--- src/rtl/noc_output_arbiter.sv ---
// Purpose : 4:1 round-robin NoC output-port arbiter; holds one requester for a whole packet (head..eop).
// Latency : 2 cycles from request to a head flit on out_flit (grant, then register); 1 cycle per body flit.
// Backpress: a one-deep output register; the granted in_ready drops while out_valid && !out_ready.
//
// Ports:
//   clk, reset_n         sole clock; asynchronous active-low reset
//   in_valid/in_flit     four requesters, flit i at in_flit[13i+12:13i] = {dest,package_type,payload,eop}
//   in_ready             per-requester accept, only ever set for the locked requester
//   out_valid/out_flit   registered output flit; out_ready is the downstream accept
//   grant_id, busy       locked requester index (meaningful while busy) and LOCK state indicator
//   pkt_count            per-requester saturating eop counters, present only with NOC_ARB_STATS_EN
//
// Build option: define NOC_ARB_STATS_EN to add the pkt_count output and its counters.

module noc_output_arbiter #(
  parameter logic [1:0]  PORT_ID = 2'b00,
  parameter int unsigned STAT_W  = 16
) (
  input  logic                clk,
  input  logic                reset_n,
  input  logic [3:0]          in_valid,
  input  logic [51:0]         in_flit,
  output logic [3:0]          in_ready,
  output logic                out_valid,
  output logic [12:0]         out_flit,
  input  logic                out_ready,
  output logic [1:0]          grant_id,
  output logic                busy
`ifdef NOC_ARB_STATS_EN
  ,
  output logic [4*STAT_W-1:0] pkt_count
`endif
);

  typedef struct packed {
    logic [1:0] dest;
    logic [1:0] package_type;
    logic [7:0] payload;
    logic       eop;
  } flit_t;

  localparam logic [0:0] ST_IDLE = 1'b0;
  localparam logic [0:0] ST_LOCK = 1'b1;

  logic [0:0] state_q, state_d;
  logic [1:0] rr_ptr_q, rr_ptr_d;
  logic [1:0] grant_q, grant_d;
  logic       out_valid_q, out_valid_d;
  flit_t      out_flit_q, out_flit_d;

  flit_t      flit_in [4];
  logic [3:0] elig;
  logic [1:0] pick;
  logic       pick_vld;
  logic [1:0] scan_idx;
  logic       lock;
  logic       out_space;
  logic       accept;
  logic       eop_accept;
  flit_t      grant_flit;

  // Unpack the flat input bus and qualify each request by destination.
  always_comb begin
    for (int i = 0; i < 4; i++) begin
      flit_in[i] = in_flit[13*i +: 13];
      elig[i]    = in_valid[i] && (flit_in[i].dest == PORT_ID);
    end
  end

  // Round-robin search: scanning offsets from high to low lets the lowest
  // offset from rr_ptr overwrite the others, so it wins.
  always_comb begin
    pick     = 2'd0;
    pick_vld = 1'b0;
    scan_idx = 2'd0;
    for (int k = 3; k >= 0; k--) begin
      scan_idx = rr_ptr_q + 2'(k);
      if (elig[scan_idx]) begin
        pick     = scan_idx;
        pick_vld = 1'b1;
      end
    end
  end

  assign lock       = (state_q == ST_LOCK);
  assign out_space  = !out_valid_q || out_ready;
  assign grant_flit = flit_in[grant_q];
  // elig already contains in_valid, so this is exactly in_valid && in_ready
  // for the granted requester.
  assign accept     = lock && elig[grant_q] && out_space;
  assign eop_accept = accept && grant_flit.eop;

  // Only the locked requester is ever offered a slot, and only when the
  // output register is empty or draining this cycle.
  always_comb begin
    in_ready = 4'b0000;
    if (lock && out_space) begin
      in_ready[grant_q] = elig[grant_q];
    end
  end

  always_comb begin
    state_d  = state_q;
    grant_d  = grant_q;
    rr_ptr_d = rr_ptr_q;
    case (state_q)
      ST_IDLE: begin
        if (pick_vld) begin
          state_d = ST_LOCK;
          grant_d = pick;
        end
      end
      ST_LOCK: begin
        // Lock is held through body flits and through bubbles where the
        // owner drops in_valid; only its eop releases the output.
        if (eop_accept) begin
          state_d  = ST_IDLE;
          rr_ptr_d = grant_q + 2'd1;
        end
      end
      default: state_d = ST_IDLE;
    endcase
  end

  // One-deep output stage: load on accept, otherwise empty on a downstream
  // transfer, otherwise hold.
  always_comb begin
    out_valid_d = out_valid_q;
    out_flit_d  = out_flit_q;
    if (accept) begin
      out_valid_d = 1'b1;
      out_flit_d  = grant_flit;
    end else if (out_ready) begin
      out_valid_d = 1'b0;
    end
  end

  always_ff @(posedge clk or negedge reset_n) begin
    if (!reset_n) begin
      state_q     <= ST_IDLE;
      rr_ptr_q    <= 2'd0;
      grant_q     <= 2'd0;
      out_valid_q <= 1'b0;
      out_flit_q  <= '0;
    end else begin
      state_q     <= state_d;
      rr_ptr_q    <= rr_ptr_d;
      grant_q     <= grant_d;
      out_valid_q <= out_valid_d;
      out_flit_q  <= out_flit_d;
    end
  end

  assign out_valid = out_valid_q;
  assign out_flit  = out_flit_q;
  assign grant_id  = grant_q;
  assign busy      = lock;

`ifdef NOC_ARB_STATS_EN
  logic [STAT_W-1:0] cnt_q [4];
  logic [STAT_W-1:0] cnt_d [4];

  // Completed packets per requester, sticking at all-ones.
  always_comb begin
    for (int i = 0; i < 4; i++) begin
      cnt_d[i] = cnt_q[i];
      if (eop_accept && (grant_q == 2'(i)) && (cnt_q[i] != {STAT_W{1'b1}})) begin
        cnt_d[i] = cnt_q[i] + STAT_W'(1);
      end
    end
  end

  always_ff @(posedge clk or negedge reset_n) begin
    if (!reset_n) begin
      for (int i = 0; i < 4; i++) cnt_q[i] <= '0;
    end else begin
      for (int i = 0; i < 4; i++) cnt_q[i] <= cnt_d[i];
    end
  end

  for (genvar g = 0; g < 4; g++) begin : g_pkt_count
    assign pkt_count[STAT_W*g +: STAT_W] = cnt_q[g];
  end
`endif

endmodule

--- config.mk ---
export PLATFORM = asap7
export DESIGN_NAME = noc_output_arbiter
export DESIGN_NICKNAME = d
export VERILOG_FILES = /design/src/rtl/noc_output_arbiter.sv
export SDC_FILE = /design/constraint.sdc
export NUM_CORES = 1
export LEC_CHECK = 0
export BUFFER_PORTS_ARGS = -buffer_cell BUFx2_ASAP7_75t_R
export CAP_MARGIN = 10
export CORE_UTILIZATION = 45
export CORNER = TC
export DETAILED_ROUTE_END_ITERATION = 7
export GPL_TIMING_DRIVEN = 0
export PLACE_DENSITY = 0.91
export SLEW_MARGIN = 25
export SYNTH_ARGS = -nofsm -noshare
export SYNTH_HDL_FRONTEND = slang
export SYNTH_SLANG_ARGS = --single-unit
--- constraint.sdc ---
# times in ps, capacitances in fF
create_clock -name clk -period 270 [get_ports clk]
set_clock_uncertainty 5 [all_clocks]
set_input_delay 0 -clock clk [delete_from_list [all_inputs] [get_ports clk]]
set_output_delay 0 -clock clk [all_outputs]
set_load 1 [all_outputs]
--- asap7_excerpts/config.mk ---
# Excerpt of asap7/config.mk
# The design's config.mk overrides what is set with ?=.
export DONT_USE_CELLS          = *x1p*_ASAP7* *xp*_ASAP7*
export DONT_USE_CELLS          += SDF* ICG*
export PLACE_DENSITY ?= 0.60
export MIN_ROUTING_LAYER       ?= M2
export MIN_CLK_ROUTING_LAYER   ?= M4
export MAX_ROUTING_LAYER       ?= M7
--- asap7_excerpts/tech.lef ---
# Excerpt of asap7/lef/asap7_tech_1x_201209.lef
LAYER M1
  TYPE ROUTING ;
  DIRECTION VERTICAL ;
  PITCH 0.036 ;
  WIDTH 0.018 ;
END M1
LAYER M2
  TYPE ROUTING ;
  DIRECTION HORIZONTAL ;
  WIDTH 0.018 ;
  PITCH 0.045 0.036 ;
END M2
LAYER M3
  TYPE ROUTING ;
  DIRECTION VERTICAL ;
  PITCH 0.036 ;
  WIDTH 0.018 ;
END M3
LAYER M4
  TYPE ROUTING ;
  DIRECTION HORIZONTAL ;
  PITCH 0.048 ;
  WIDTH 0.024 ;
END M4
LAYER M5
  TYPE ROUTING ;
  DIRECTION VERTICAL ;
  PITCH 0.048 ;
  WIDTH 0.024 ;
END M5
LAYER M6
  TYPE ROUTING ;
  DIRECTION HORIZONTAL ;
  PITCH 0.064 ;
  WIDTH 0.032 ;
END M6
LAYER M7
  TYPE ROUTING ;
  DIRECTION VERTICAL ;
  PITCH 0.064 ;
  WIDTH 0.032 ;
  TYPE ROUTING ;
  DIRECTION VERTICAL ;
END M7
# Excerpt of asap7/lef/asap7sc7p5t_28_R_1x_220121a.lef
SITE asap7sc7p5t
  CLASS CORE ;
  SIZE 0.054 BY 0.270 ;
END asap7sc7p5t
--- asap7_excerpts/setRC.tcl ---
# Excerpt of asap7/setRC.tcl
# Resistance in kohm and capacitance in fF, per um of wire. Final timing uses extracted values instead.
set_layer_rc -layer M2 -resistance 4.62311E-02 -capacitance 1.84542E-01
set_layer_rc -layer M3 -resistance 3.63251E-02 -capacitance 1.53955E-01
set_layer_rc -layer M4 -resistance 2.03083E-02 -capacitance 1.89434E-01
set_layer_rc -layer M5 -resistance 1.93005E-02 -capacitance 1.71593E-01
set_layer_rc -layer M6 -resistance 1.18619E-02 -capacitance 1.76146E-01
set_layer_rc -layer M7 -resistance 1.25311E-02 -capacitance 1.47030E-01
set_wire_rc -signal -resistance 3.23151E-02 -capacitance 1.73323E-01
set_wire_rc -clock -resistance 5.13971E-02 -capacitance 1.44549E-01
--- asap7_excerpts/cells.lib ---
/* An excerpt, not the whole library; the values are those that the flow read. It holds, for a
   selection of cell families, the type with the most total area after synthesis of the first run.
   It also covers part of the worst setup path after layout of the first run. Delay tables are given
   for some arcs of that path, cut to the rows and columns near its slews and loads. Of an arc's
   conditions, only those that set its delay on the path are kept. Further tables are examples, with
   their first few index points only. All files have the units and conditions of the first.
   Everything else is left out. */
/* asap7/lib/NLDM/asap7sc7p5t_INVBUF_RVT_TT_nldm_220122.lib.gz */
library (asap7sc7p5t_INVBUF_RVT_TT_nldm_211120) {
  delay_model : table_lookup;
  capacitive_load_unit (1,ff);
  leakage_power_unit : "1pW";
  time_unit : "1ps";
  voltage_unit : "1V";
  input_threshold_pct_fall : 50;
  input_threshold_pct_rise : 50;
  nom_temperature : 25;
  nom_voltage : 0.7;
  output_threshold_pct_fall : 50;
  output_threshold_pct_rise : 50;
  slew_lower_threshold_pct_fall : 10;
  slew_lower_threshold_pct_rise : 10;
  slew_upper_threshold_pct_fall : 90;
  slew_upper_threshold_pct_rise : 90;
  operating_conditions (PVT_0P7V_25C) {
    process : 1;
    temperature : 25;
    voltage : 0.7;
  }
  lu_table_template (delay_template_7x7_x1) {
    variable_1 : input_net_transition;
    variable_2 : total_output_net_capacitance;
  }
  cell (BUFx3_ASAP7_75t_R) {
    area : 0.08748;
    pin (Y) {
      direction : output;
      function : "A";
      timing () {
        related_pin : "A";
        timing_sense : positive_unate;
        timing_type : combinational;
        cell_rise (delay_template_7x7_x1) {
          index_1 ("10, 20, 40");
          index_2 ("1.44, 2.88");
          values ( \
            "17.108, 19.5031", \
            "20.3993, 22.7706", \
            "25.6271, 28.069" \
          );
        }
      }
    }
    pin (A) {
      direction : input;
      capacitance : 0.62959;
    }
  }
  cell (BUFx6f_ASAP7_75t_R) {
    area : 0.1458;
    pin (Y) {
      direction : output;
      function : "A";
      timing () {
        related_pin : "A";
        timing_sense : positive_unate;
        timing_type : combinational;
        cell_rise (delay_template_7x7_x1) {
          index_1 ("20, 40");
          index_2 ("5.76, 11.52");
          values ( \
            "22.1322, 26.3731", \
            "27.1907, 31.4782" \
          );
        }
      }
    }
    pin (A) {
      direction : input;
      capacitance : 1.20287;
    }
  }
}
/* asap7/lib/NLDM/asap7sc7p5t_OA_RVT_TT_nldm_211120.lib.gz */
library (asap7sc7p5t_OA_RVT_TT_nldm_211120) {
  lu_table_template (delay_template_7x7_x1) {
    variable_1 : input_net_transition;
    variable_2 : total_output_net_capacitance;
  }
  power_lut_template (power_template_7x7_x1) {
    variable_1 : input_transition_time;
    variable_2 : total_output_net_capacitance;
  }
  cell (OA211x2_ASAP7_75t_R) {
    area : 0.11664;
    leakage_power () {
      value : 158.446;
    }
    pin (Y) {
      direction : output;
      function : "(A1 * B * C) + (A2 * B * C)";
      internal_power () {
        related_pin : "C";
        when : "(!A1 * A2 * B)";
        rise_power (power_template_7x7_x1) {
          index_1 ("5, 10");
          index_2 ("1.44, 2.88");
          values ( \
            "0.182451, 0.188444", \
            "0.18054, 0.186668" \
          );
        }
      }
    }
    pin (A1) {
      direction : input;
      capacitance : 0.488092;
    }
    pin (A2) {
      direction : input;
      capacitance : 0.516908;
    }
    pin (B) {
      direction : input;
      capacitance : 0.393812;
    }
    pin (C) {
      direction : input;
      capacitance : 0.404454;
    }
  }
  cell (OA222x2_ASAP7_75t_R) {
    area : 0.17496;
    pin (Y) {
      direction : output;
      function : "(A1 * B1 * C1) + (A1 * B1 * C2) + (A1 * B2 * C1) + (A1 * B2 * C2) + (A2 * B1 * C1) + (A2 * B1 * C2) + (A2 * B2 * C1) + (A2 * B2 * C2)";
      timing () {
        related_pin : "C1";
        timing_sense : positive_unate;
        timing_type : combinational;
        when : "(!A1 * A2 * !B1 * B2 * !C2)";
        cell_rise (delay_template_7x7_x1) {
          index_1 ("10, 20, 40");
          index_2 ("1.44, 2.88, 5.76");
          values ( \
            "35.0559, 39.4947, 46.7406", \
            "36.9046, 41.3196, 48.5883", \
            "40.2408, 44.6727, 51.9305" \
          );
        }
      }
    }
    pin (A1) {
      direction : input;
      capacitance : 0.589071;
    }
    pin (A2) {
      direction : input;
      capacitance : 0.54543;
    }
    pin (B1) {
      direction : input;
      capacitance : 0.544597;
    }
    pin (B2) {
      direction : input;
      capacitance : 0.498912;
    }
    pin (C1) {
      direction : input;
      capacitance : 0.548482;
    }
    pin (C2) {
      direction : input;
      capacitance : 0.515187;
    }
  }
}
/* asap7/lib/NLDM/asap7sc7p5t_SEQ_RVT_TT_nldm_220123.lib */
library (asap7sc7p5t_SEQ_RVT_TT_nldm_220123) {
  lu_table_template (delay_template_7x7) {
    variable_1 : input_net_transition;
    variable_2 : total_output_net_capacitance;
  }
  power_lut_template (passive_power_template_7x1) {
    variable_1 : input_transition_time;
  }
  cell (DFFASRHQNx1_ASAP7_75t_R) {
    area : 0.37908;
    leakage_power () {
      value : 288.555;
    }
    pin (QN) {
      direction : output;
      function : "IQN";
      timing () {
        related_pin : "CLK";
        timing_sense : non_unate;
        timing_type : rising_edge;
        cell_rise (delay_template_7x7) {
          index_1 ("20, 40");
          index_2 ("0.72, 1.44, 2.88");
          values ( \
            "56.3661, 61.5683, 70.0939", \
            "61.9452, 67.1315, 75.668" \
          );
        }
      }
    }
    pin (CLK) {
      direction : input;
      capacitance : 0.462899;
      internal_power () {
        when : "(!D * !RESETN * !SETN * !QN)";
        rise_power (passive_power_template_7x1) {
          index_1 ("5, 10, 20");
          values ( \
            "0.267014, 0.264108, 0.259228" \
          );
        }
      }
    }
    pin (D) {
      direction : input;
      capacitance : 0.561679;
    }
    pin (RESETN) {
      direction : input;
      capacitance : 0.73979;
    }
    pin (SETN) {
      direction : input;
      capacitance : 1.07945;
    }
    ff (IQN,IQNN) {
      clear : "!SETN";
      clocked_on : "CLK";
      next_state : "!D";
      preset : "!RESETN";
    }
  }
}
/* asap7/lib/NLDM/asap7sc7p5t_SIMPLE_RVT_TT_nldm_211120.lib.gz */
library (asap7sc7p5t_SIMPLE_RVT_TT_nldm_211120) {
  lu_table_template (delay_template_7x7_x1) {
    variable_1 : input_net_transition;
    variable_2 : total_output_net_capacitance;
  }
  cell (AND2x4_ASAP7_75t_R) {
    area : 0.1458;
    pin (Y) {
      direction : output;
      function : "(A * B)";
      timing () {
        related_pin : "B";
        timing_sense : positive_unate;
        timing_type : combinational;
        cell_rise (delay_template_7x7_x1) {
          index_1 ("20, 40");
          index_2 ("2.88, 5.76, 11.52");
          values ( \
            "23.3771, 26.9482, 33.2286", \
            "28.2726, 31.9331, 38.3142" \
          );
        }
      }
    }
    pin (A) {
      direction : input;
      capacitance : 1.02282;
    }
    pin (B) {
      direction : input;
      capacitance : 0.986417;
    }
  }
  cell (AND3x1_ASAP7_75t_R) {
    area : 0.08748;
    pin (Y) {
      direction : output;
      function : "(A * B * C)";
      timing () {
        related_pin : "C";
        timing_sense : positive_unate;
        timing_type : combinational;
        cell_rise (delay_template_7x7_x1) {
          index_1 ("5, 10");
          index_2 ("0.72, 1.44");
          values ( \
            "23.3016, 27.0503", \
            "24.2844, 28.0267" \
          );
        }
      }
    }
    pin (A) {
      direction : input;
      capacitance : 0.589755;
    }
    pin (B) {
      direction : input;
      capacitance : 0.553015;
    }
    pin (C) {
      direction : input;
      capacitance : 0.55229;
    }
  }
  cell (NAND2x1_ASAP7_75t_R) {
    area : 0.08748;
    leakage_power () {
      value : 91.2355;
    }
    pin (Y) {
      direction : output;
      function : "(!A) + (!B)";
    }
    pin (A) {
      direction : input;
      capacitance : 0.990183;
    }
    pin (B) {
      direction : input;
      capacitance : 0.990331;
    }
  }
  cell (OR2x2_ASAP7_75t_R) {
    area : 0.08748;
    pin (Y) {
      direction : output;
      function : "(A) + (B)";
      timing () {
        related_pin : "A";
        timing_sense : positive_unate;
        timing_type : combinational;
        cell_rise (delay_template_7x7_x1) {
          index_1 ("10, 20");
          index_2 ("1.44, 2.88, 5.76");
          values ( \
            "20.4722, 23.8963, 29.9956", \
            "23.8738, 27.2537, 33.3505" \
          );
        }
      }
    }
    pin (A) {
      direction : input;
      capacitance : 0.506717;
    }
    pin (B) {
      direction : input;
      capacitance : 0.520764;
    }
  }
}
# Use of the excerpt's cells after synthesis of the first run
[synth_cells_by_type] cell_type="DFFASRHQNx1" n=19 area_um2=7.203
[synth_cells_by_type] cell_type="OA211x2" n=25 area_um2=2.916
[synth_cells_by_type] cell_type="NAND2x1" n=28 area_um2=2.449
[synth_cells_by_type] cell_type="AND3x1" n=7 area_um2=0.612
[synth_cells_by_type] cell_type="BUFx6f" n=4 area_um2=0.583
[synth_cells_by_type] cell_type="OA222x2" n=1 area_um2=0.175
[synth_cells_by_type] cell_type="OR2x2" n=2 area_um2=0.175
[synth_cells_by_type] cell_type="AND2x4" n=1 area_um2=0.146
[synth_cells_by_type] cell_type="BUFx3" n=1 area_um2=0.087
[synth_cells_by_type] cell_type="other types (26)" n=116 area_um2=9.390
[synth_cells_by_type] cell_type="total" n=204 area_um2=23.736

# Cell delays on the worst setup path of the routed design of the first run
# Extracted parasitics: loads include the wires, and delays are computed at the effective capacitance, not at the whole load.
[layout_path_start] path_type="reg-to-output" launch_clk_at_ps=46.0
[layout_arcs] cell_type="DFFASRHQNx1" pins="CLK to QN" edge_in_out="rise to rise" input_wire_delay_ps=0.0 input_transition_ps=33.4 fanout=1 load_fF=1.38 cell_delay_ps=64.8
[layout_arcs] cell_type="BUFx6f" pins="A to Y" edge_in_out="rise to rise" input_wire_delay_ps=0.1 input_transition_ps=25.6 fanout=7 load_fF=9.15 cell_delay_ps=25.2
[layout_arcs] cell_type="OR2x2" pins="A to Y" edge_in_out="rise to rise" input_wire_delay_ps=1.7 input_transition_ps=20.0 fanout=2 load_fF=1.72 cell_delay_ps=24.5
[layout_arcs] cell_type="OA222x2" pins="C1 to Y" edge_in_out="rise to rise" input_wire_delay_ps=0.1 input_transition_ps=12.3 fanout=2 load_fF=2.41 cell_delay_ps=38.4
[layout_arcs] cell_type="AND2x4" pins="B to Y" edge_in_out="rise to rise" input_wire_delay_ps=0.1 input_transition_ps=20.0 fanout=2 load_fF=1.37 cell_delay_ps=21.5
[layout_arcs] cell_type="AND3x1" pins="C to Y" edge_in_out="rise to rise" input_wire_delay_ps=0.1 input_transition_ps=8.9 fanout=1 load_fF=0.75 cell_delay_ps=24.2
[layout_arcs] cell_type="BUFx3" pins="A to Y" edge_in_out="rise to rise" input_wire_delay_ps=0.1 input_transition_ps=13.5 fanout=1 load_fF=1.28 cell_delay_ps=17.9
[layout_path_end] t_arrival_ps=265.0 required_time_ps=265.0 path_slack_ps=0.0

==> impl_metrics.csv, run 1 <==
group,metric,value,unit
floorplanning,num_io_pins,80,
place,place_area,31.8,µm²
yosys,netlist_instances,204,
timing,fin_crit,270,ps
final_layout,post-route-util,70.6,%
yosys,ys_seq_area_share,30.3,%
final_layout,multi_input_area,13.3,µm²
setup_path,r2r-end,"out_flit[9]",
hold_path,min_path_type,"input pin to register",
final_layout,final_cell_mix,"115 x BUFx2, 45 x INVx1, 27 x NAND2x1, 25 x OA211x2",
drt,wire_per_inst,1.59,µm
yosys,synth_seq_cells,19,
hold_path,holdPathStages,5,
floorplanning,die_area,85.8,µm²
drt,routed_wl,634,µm
clock_tree,clk_pin_slew,33,ps
final_layout,area_growth,51.2,%
setup_path,r2r_slack,2,ps
floorplanning,fp.coreArea,50.8,µm²
global_routing,grt.total_usage,8.50,%
final_layout,antenna-diode-count,0,
drt,antenna_left,0,
clock_tree,cts-htree-levels,1,
floorplanning,num_rows,26,
drt,drc,0,
yosys,ys_warn_count,1,
setup_path,path_class,"register to output pin",
setup_path,start_kind,"register",
clock_tree,clockBufferDepth,2,
timing,hold_viol_final,1,
setup_path,critPathRequiredTime,265,ps
final_layout,drive_gt1_share,53.2,%
power,p_leak,0.0276,µW
timing,rsz0062_at_grt,"yes",
power,powerDensity,20600,mW/mm²
timing,tns,0,ps
status,failed_checks,"hold timing",
final_layout,fill_cells,258,
timing,max_freq,3700,MHz
yosys,synth_area,23.7,µm²
status,status,"finished with violations",
yosys,ys_types,35,
floorplanning,initial_core_util,46.7,%
setup_path,r2r_cells,7,
timing,fin_crit_sh,100,%
clock_tree,cts_root_buffer,"BUFx2",
setup_path,critical_path.slowest_cell,"DFFASRHQNx1",
timing,slew_violations,0,
drt,drtIter0Drc,96,
global_routing,grt_max_degree,20,
timing,fin_ws,0.00269,ps
place,gp_congestion,0.517,
power,max-vdd-ir-drop,4.73,mV
final_layout,final_cell_area,35.9,µm²
yosys,syn_area_per_cell,0.116,µm²
timing,setup_violations,0,
floorplanning,fp.dieW,9.26,µm
final_layout,final-seq-area,7.20,µm²
global_routing,gr-total-overflow,0,
drt,vias,2352,
final_layout,mostFrequentLayoutCell,"BUFx2",
clock_tree,clock_sinks,19,
setup_path,arrival,265,ps
drt,drt_first_pass_iters,4,
drt,vias_per_cell,5.91,
place,io_buffers,79,
setup_path,cp_max_fo,7,
timing,worst_pin_slew,83.2,ps
final_layout,nNetsFinal,406,
hold_path,whs_endpoint,"out_flit[9]",
floorplanning,die_h,9.26,µm
place,dp_hpwl,474,µm
setup_path,crit_chain,"BUFx6f -> OR2x2 -> OA222x2 -> AND2x4 -> AND3x1 -> BUFx3",
clock_tree,clkLatencyLatePin,46,ps
place,post-place-ws,-4.45,ps
global_routing,grt_pass1_wl,956,µm
setup_path,timing.rr.start,"grant_id[0]",
job,cap_violations,0,
clock_tree,cts_inserted_buffers,3,
timing,slew_headroom,74.0,%
timing,timing.hold.ws,-0.313,ps
power,p_total,738,µW
clock_tree,cts_tree,"done",
setup_path,max_stage_delay,65,ps
global_routing,grt_pass1_vias,2192,
hold_path,hold_path.startpoint,"in_flit[35]",
setup_path,cp-end-kind,"output pin",
## cell type report
cell class / count / share of cell area (%)
multi-input combinational: 124 / 37.0
inverter: 48 / 6.22
buffer: 12 / 4.06
sequential: 19 / 20.1
clock buffer: 4 / 0.813
timing repair buffer: 120 / 25.3
tie: 19 / 2.32
tap: 52 / 4.23
## routing by layer
metal	wire [µm]	GRT usage (%)
M2	211	17.8
M3	306	15.8
M4	62	2.60
M5	54	5.77
M6	0	0
M7	0	0
## kinds of logic (layout without fill, tap and decap cells)
family                 Yosys count  in the layout  share of synthesized area (%)
other                            1             19                          0.184
AO/OA/AOI/OAI                   54             54                           27.8
AND/OR/NAND/NOR                 70             70                           27.4
buffers and inverters           60            184                           14.3
flip-flops                      19             19                           30.3
## where the power goes
part           internal [µW]  switching (µW)
registers                132            32.3
logic                    281             252
clock network           15.1            25.4
total                    428             310
## worst max path at each step
stage	startpoint	end	slack, ps	depth (start not counted)
2_1_floorplan	grant_id[1]	out_flit[10]	13	7
3_3_place_gp	grant_id[1]	out_flit[7]	-2	7
3_5_place_dp	grant_id[1]	out_flit[3]	-4	7
4_1_cts	grant_id[0]	in_ready[1]	1	7
5_1_grt	grant_id[0]	in_ready[3]	-6	6
6_report	grant_id[0]	in_ready[3]	0.003	6
## synth_stat cells
| cell | count | area [µm²] |
|---|---|---|
| AO21x1 | 3 | 0.262 |
| OA211x2 | 25 | 2.92 |
| AND2x4 | 1 | 0.146 |
| BUFx6f | 4 | 0.583 |
| BUFx3 | 1 | 0.0875 |
| AND3x1 | 7 | 0.612 |
| TIEHIx1 | 1 | 0.0437 |
| OA222x2 | 1 | 0.175 |
| OA31x2 | 1 | 0.219 |
| INVx2 | 2 | 0.117 |
| BUFx4f | 1 | 0.117 |
| OA21x2 | 3 | 0.306 |
| OR3x1 | 2 | 0.175 |
| AND5x1 | 1 | 0.117 |
| DFFASRHQNx1 | 19 | 7.20 |
| BUFx2 | 6 | 0.437 |
| AO31x2 | 1 | 0.233 |
| NAND2x1 | 28 | 2.45 |
| AOI21x1 | 1 | 0.117 |
| AND4x1 | 3 | 0.306 |
| AO21x2 | 2 | 0.204 |
| OAI22x1 | 1 | 0.146 |
| OR4x1 | 11 | 1.12 |
| NOR2x1 | 8 | 0.700 |
| AO222x2 | 1 | 0.175 |
| OR3x2 | 1 | 0.102 |
| INVx4 | 1 | 0.0875 |
| OA33x2 | 1 | 0.146 |
| INVx1 | 45 | 1.97 |
| OAI21x1 | 12 | 1.40 |
| OR2x2 | 2 | 0.175 |
| AOI211x1 | 1 | 0.175 |
| NOR3x1 | 1 | 0.160 |
| AND2x2 | 5 | 0.437 |
| AO32x1 | 1 | 0.117 |
## critical path: cells and delay by family, from the launching register on
family	cells	cell delay, ps
buf+inv	2	43
simple gates	3	70
flops	1	65
compound gates	1	38
## sequential cells by signal, indices dropped and copies added (netlist names)
register and flops:
busy 1, grant_id 2, out_flit 13, out_valid 1
rr_ptr_q 2
## through the flow
| step | hold slack, ps | instances |
|---|---|---|
| detailed placement | 8.72 | 353 |
| global route | 0.0623 | 398 |
| CTS | 0.0460 | 386 |
| global placement | 8.00 | 353 |
| finish | -0.313 | 398 |
| floorplan | -26.2 | 222 |
## what timing repair did
action / CTS / global route
gates cloned: 0 / 2
pin swaps: 2 / 7
endpoints found under the setup margin: 11 / 13
hold buffers: 24 / 8
setup buffers: 5 / 2
resized for setup: 2 / 19
endpoints found under the hold margin: 29 / 4
(Power assumes the default switching activity.)
==> run 2: changes to the inputs <==
Settings changed: CELL_PAD_IN_SITES_DETAIL_PLACEMENT set to 1, CELL_PAD_IN_SITES_GLOBAL_PLACEMENT set to 1, CORE_UTILIZATION 45 to 33.
==> impl_metrics.csv, run 2 (same netlist as run 1, synthesis figures left out) <==
group,metric,value,unit
clock_tree,clockBufferDepth,2,
job,cap_violations,0,
clock_tree,clk_pin_slew,32,ps
setup_path,timing.rr.start,"grant_id[1]",
floorplanning,die_h,10.5,µm
global_routing,grt_max_degree,20,
setup_path,critical_path.slowest_cell,"DFFASRHQNx1",
drt,wire_per_inst,1.68,µm
final_layout,area_growth,45.3,%
final_layout,nNetsFinal,389,
global_routing,grt_pass1_wl,1.02,mm
floorplanning,fp.coreArea,70.5,µm²
timing,setup_violations,13,
timing,slew_headroom,73.9,%
final_layout,stdcell_count,391,
floorplanning,num_io_pins,80,
floorplanning,die_area,110,µm²
setup_path,cp_max_fo,5,
drt,top_layer_used,"M5",
setup_path,max_stage_delay,68,ps
setup_path,crit_start,"grant_id[1]",
clock_tree,cts_root_buffer,"BUFx2",
drt,routed_wl,658,µm
final_layout,fill_cells,563,
power,max-vdd-ir-drop,4.88,mV
place,io_buffers,79,
clock_tree,cts_tree,"done",
final_layout,drive_gt1_share,50.8,%
place,dp_hpwl,547,µm
hold_path,min_path_type,"input pin to register",
floorplanning,num_rows,31,
timing,fin_crit,275,ps
power,p_leak,0.0256,µW
clock_tree,cts_inserted_buffers,3,
timing,max_freq,3640,MHz
place,gp_congestion,0.532,
drt,route.m3.wl,312,µm
drt,antenna_left,0,
status,failed_checks,"hold timing, setup timing",
setup_path,crit_chain,"BUFx6f -> OR2x2 -> OA222x2 -> BUFx3 -> AND3x1 -> BUFx2",
floorplanning,initial_core_util,33.7,%
final_layout,antenna-diode-count,0,
timing,timing.hold.ws,-0.289,ps
global_routing,grt.total_usage,7.14,%
drt,vias_per_cell,5.90,
final_layout,mostFrequentLayoutCell,"BUFx2",
timing,worst_pin_slew,83.7,ps
drt,drtIter0Drc,40,
timing,fin_ws,-4.87,ps
drt,drc,0,
global_routing,grt_pass1_vias,2324,
drt,drt_first_pass_iters,2,
drt,vias,2305,
setup_path,arrival,270,ps
setup_path,start_kind,"register",
global_routing,gr-total-overflow,0,
setup_path,critPathRequiredTime,265,ps
status,status,"finished with violations",
final_layout,final_cell_mix,"103 x BUFx2, 45 x INVx1, 27 x NAND2x1, 25 x OA211x2",
timing,fin_crit_sh,102,%
clock_tree,clock_sinks,19,
floorplanning,fp.dieW,10.5,µm
place,dp_cells,363,
setup_path,cp-end-kind,"output pin",
timing,rsz0062_at_grt,"yes",
drt,m2_length,226,µm
timing,hold_viol_final,1,
power,powerDensity,20600,mW/mm²
clock_tree,cts-htree-levels,1,
power,p_total,711,µW
final_layout,largest_reg_flops,13,
timing,slew_violations,0,
setup_path,path_class,"register to output pin",
hold_path,hold_path.startpoint,"in_flit[46]",
drt,wl_m4,54,µm
clock_tree,clkLatencyLatePin,45,ps
## run 2: per-layer routing
metal,vias to the layer above,track usage (%)
M7,-,0
M6,0,0
M5,0,4.36
M4,67,1.73
M3,152,14.5
M2,1169,14.4
M1,917,-
## run 2: area by class of cell
| class | count | area [µm²] | area share, % |
|---|---|---|---|
| tie | 19 | 0.831 | 2.41 |
| sequential | 19 | 7.20 | 20.9 |
| multi-input combinational | 124 | 13.2 | 38.3 |
| clock buffer | 4 | 0.292 | 0.845 |
| buffer | 12 | 1.22 | 3.55 |
| timing repair buffer | 103 | 7.71 | 22.4 |
| tap | 62 | 1.81 | 5.24 |
| inverter | 48 | 2.22 | 6.42 |
## run 2: stage by stage
| stage | utilization (%) | setup slack [ps] | instance area (µm²) | TNS (ps) | hold slack (ps) |
|---|---|---|---|---|---|
| CTS | 48.1 | -3.92 | 33.9 | -19.9 | 0.0913 |
| finish | 48.9 | -4.87 | 34.5 | -32.7 | -0.289 |
| floorplan | - | 13.3 | 24.5 | 0 | -26.2 |
| global placement | 45.5 | -6.80 | 32.1 | -61.4 | 8.25 |
| global route | 48.9 | -11.8 | 34.5 | -123 | 0.317 |
| detailed placement | 45.5 | -10.9 | 32.1 | -97.9 | 8.75 |
## run 2: worst paths after layout
path                                end  cells after the start  slack, ps
setup / recovery            in_ready[0]                      6         -5
hold / removal              out_flit[7]                      5       -0.3
setup reg to reg            out_flit[5]                      6         -3
hold reg to reg            out_flit[10]                      1         50
max in group asynchronous   rr_ptr_q[1]                      5        219
min in group asynchronous   out_flit[5]                      5         14
## run 2: report_power, final
group	internal, µW	leakage, µW	switching [µW]
combinational	260	0.0222	246
clock	15.1	0.000273	25.0
sequential	132	0.00321	32.5
## run 2: critical path: cells and delay by family (launching register included)
kind / cells / cell delay (ps)
buffers and inverters: 3 / 68
DFF: 1 / 68
and+or+nand+nor: 2 / 46
AOI/OAI and AO/OA: 1 / 40
## run 2: timing repair
item / CTS / global route
hold endpoints to repair: 25 / 2
setup endpoints to repair: 14 / 15
pin swaps: 3 / 2
gates resized for setup: 2 / 7
hold buffers: 12 / 2
setup buffers: 6 / 2
cloned: 1 / 1
==> run 3: changes to the inputs <==
Settings changed: BUFFER_PORTS_ARGS -buffer_cell BUFx2_ASAP7_75t_R to not set, CORE_UTILIZATION 33 to 50, DONT_BUFFER_PORTS set to 1, PLACE_DENSITY 0.91 to 0.89.
Clock period 270 ps to 350 ps, I/O delays scaled along.
==> impl_metrics.csv, run 3 (same netlist as run 1, synthesis figures left out) <==
group,metric,value,unit
drt,antenna_left,0,
global_routing,grt_max_degree,20,
final_layout,stdcell_count,329,
timing,tns,0,ps
global_routing,grt_pass1_vias,2286,
timing,slew_headroom,74.2,%
place,gp_congestion,0.524,
floorplanning,num_io_pins,80,
floorplanning,initial_core_util,51.3,%
drt,drt_first_pass_iters,3,
drt,vias,2192,
setup_path,cp_max_fo,10,
power,max-vdd-ir-drop,3.30,mV
clock_tree,cts_tree,"done",
final_layout,final_cell_mix,"63 x BUFx2, 45 x INVx1, 28 x NAND2x1, 25 x OA211x2",
final_layout,area_growth,27.0,%
place,io_buffers,0,
final_layout,mostFrequentLayoutCell,"BUFx2",
clock_tree,clock_sinks,19,
setup_path,start_kind,"register",
timing,fin_crit,320,ps
floorplanning,fp.dieW,8.89,µm
final_layout,drive_gt1_share,41.6,%
global_routing,grt_pass1_wl,1.08,mm
drt,vias_per_cell,6.66,
drt,drc,0,
global_routing,gr-total-overflow,0,
clock_tree,cts-htree-levels,1,
floorplanning,die_area,79.0,µm²
setup_path,crit_chain,"BUFx6f -> BUFx6f -> BUFx2 -> OA211x2 -> BUFx2 -> OR4x1 -> BUFx2 -> OAI21x1 -> BUFx2",
timing,setup_violations,0,
timing,hold_viol_final,0,
timing,max_freq,3130,MHz
final_layout,fill_cells,400,
final_layout,largest_reg_flops,13,
place,post-place-ws,74.6,ps
clock_tree,clk_pin_slew,32,ps
setup_path,critical_path.slowest_cell,"DFFASRHQNx1",
drt,routed_wl,693,µm
clock_tree,cts_inserted_buffers,3,
hold_path,min_path_type,"input pin to register",
place,dp_hpwl,462,µm
setup_path,timing.rr.start,"grant_id[0]",
final_layout,antenna-diode-count,0,
clock_tree,cts_resized,0,
timing,fin_crit_sh,91.3,%
setup_path,r2r-end,"out_flit[9]",
drt,drtIter0Drc,46,
floorplanning,die_h,8.89,µm
power,p_leak,0.0217,µW
global_routing,grt.total_usage,10.9,%
floorplanning,num_rows,25,
setup_path,max_stage_delay,66,ps
power,powerDensity,18100,mW/mm²
clock_tree,clockBufferDepth,2,
setup_path,r2r_slack,30,ps
setup_path,critPathMostFrequentCell,"BUFx2",
status,status,"finished clean",
job,cap_violations,0,
setup_path,critPathRequiredTime,376,ps
hold_path,hold_path.startpoint,"in_flit[13]",
clock_tree,clkLatencyLatePin,46,ps
hold_path,whs_endpoint,"out_flit[0]",
timing,rsz0062_at_grt,"no",
place,dp_cells,272,
clock_tree,cts_root_buffer,"BUFx2",
setup_path,cp-end-kind,"register",
setup_path,arrival,346,ps
hold_path,holdPathStages,4,
setup_path,r2r_cells,9,
final_layout,nNetsFinal,339,
power,p_total,545,µW
floorplanning,fp.coreArea,46.3,µm²
timing,slew_violations,0,
setup_path,path_class,"register to register",
timing,fin_ws,30.3,ps
drt,wire_per_inst,2.11,µm
timing,worst_pin_slew,82.7,ps
==> run 3: worst max path at each step <==
stage | startpoint | to | slack, ps | depth (start not counted)
floorplan | grant_id[1] | out_flit[10] | 93 | 7
global placement | grant_id[1] | out_flit[4] | 78 | 7
detailed placement | grant_id[1] | out_flit[5] | 75 | 7
CTS | grant_id[0] | out_flit[5] | 37 | 9
global route | grant_id[0] | out_flit[9] | 22 | 9
finish | grant_id[0] | out_flit[9] | 30 | 9
==> run 3: layout make-up <==
type | instances | area [µm²] | share of cell area (%)
repair buffers | 53 | 3.86 | 12.8
clock buffers | 4 | 0.292 | 0.968
tie cells | 19 | 0.831 | 2.76
inverters | 48 | 2.17 | 7.21
multi-input cells | 124 | 13.1 | 43.4
well taps | 50 | 1.46 | 4.84
flip-flops and latches | 19 | 7.20 | 23.9
plain buffers | 12 | 1.22 | 4.06
==> run 3: through the flow <==
stage	hold WS [ps]	util [%]	instance area, µm²
finish	0.724	65.1	30.1
global placement	-25.6	56.1	26.0
floorplan	-26.2	-	24.5
detailed placement	-25.7	56.1	26.0
global route	2.50	65.1	30.1
CTS	0.139	65.1	30.1
==> run 3: layer usage <==
metal	wire [µm]	vias up	track usage (%)
M1	-	817	-
M4	91	43	4.28
M7	0	-	0
M6	0	0	0
M3	338	183	23.0
M5	42	0	3.99
M2	220	1149	21.5
==> run 3: what timing repair did <==
| item | 4_1_cts | 5_1_grt |
|---|---|---|
| setup buffers | 0 | 0 |
| endpoints found under the hold margin | 32 | 0 |
| hold buffers | 53 | 0 |
==> run 3: critical path, delay by kind of cell, from the launching register on <==
family / cells / cell delay (ps)
compound gates: 2 / 45
buf+inv: 6 / 148
simple gates: 1 / 38
flops: 1 / 66
==> run 3: power by group <==
part	switching, µW	total [µW]	internal [µW]
sequential	25.6	128	102
combinational	193	386	193
clock	19.6	31.3	11.7
total	238	545	307
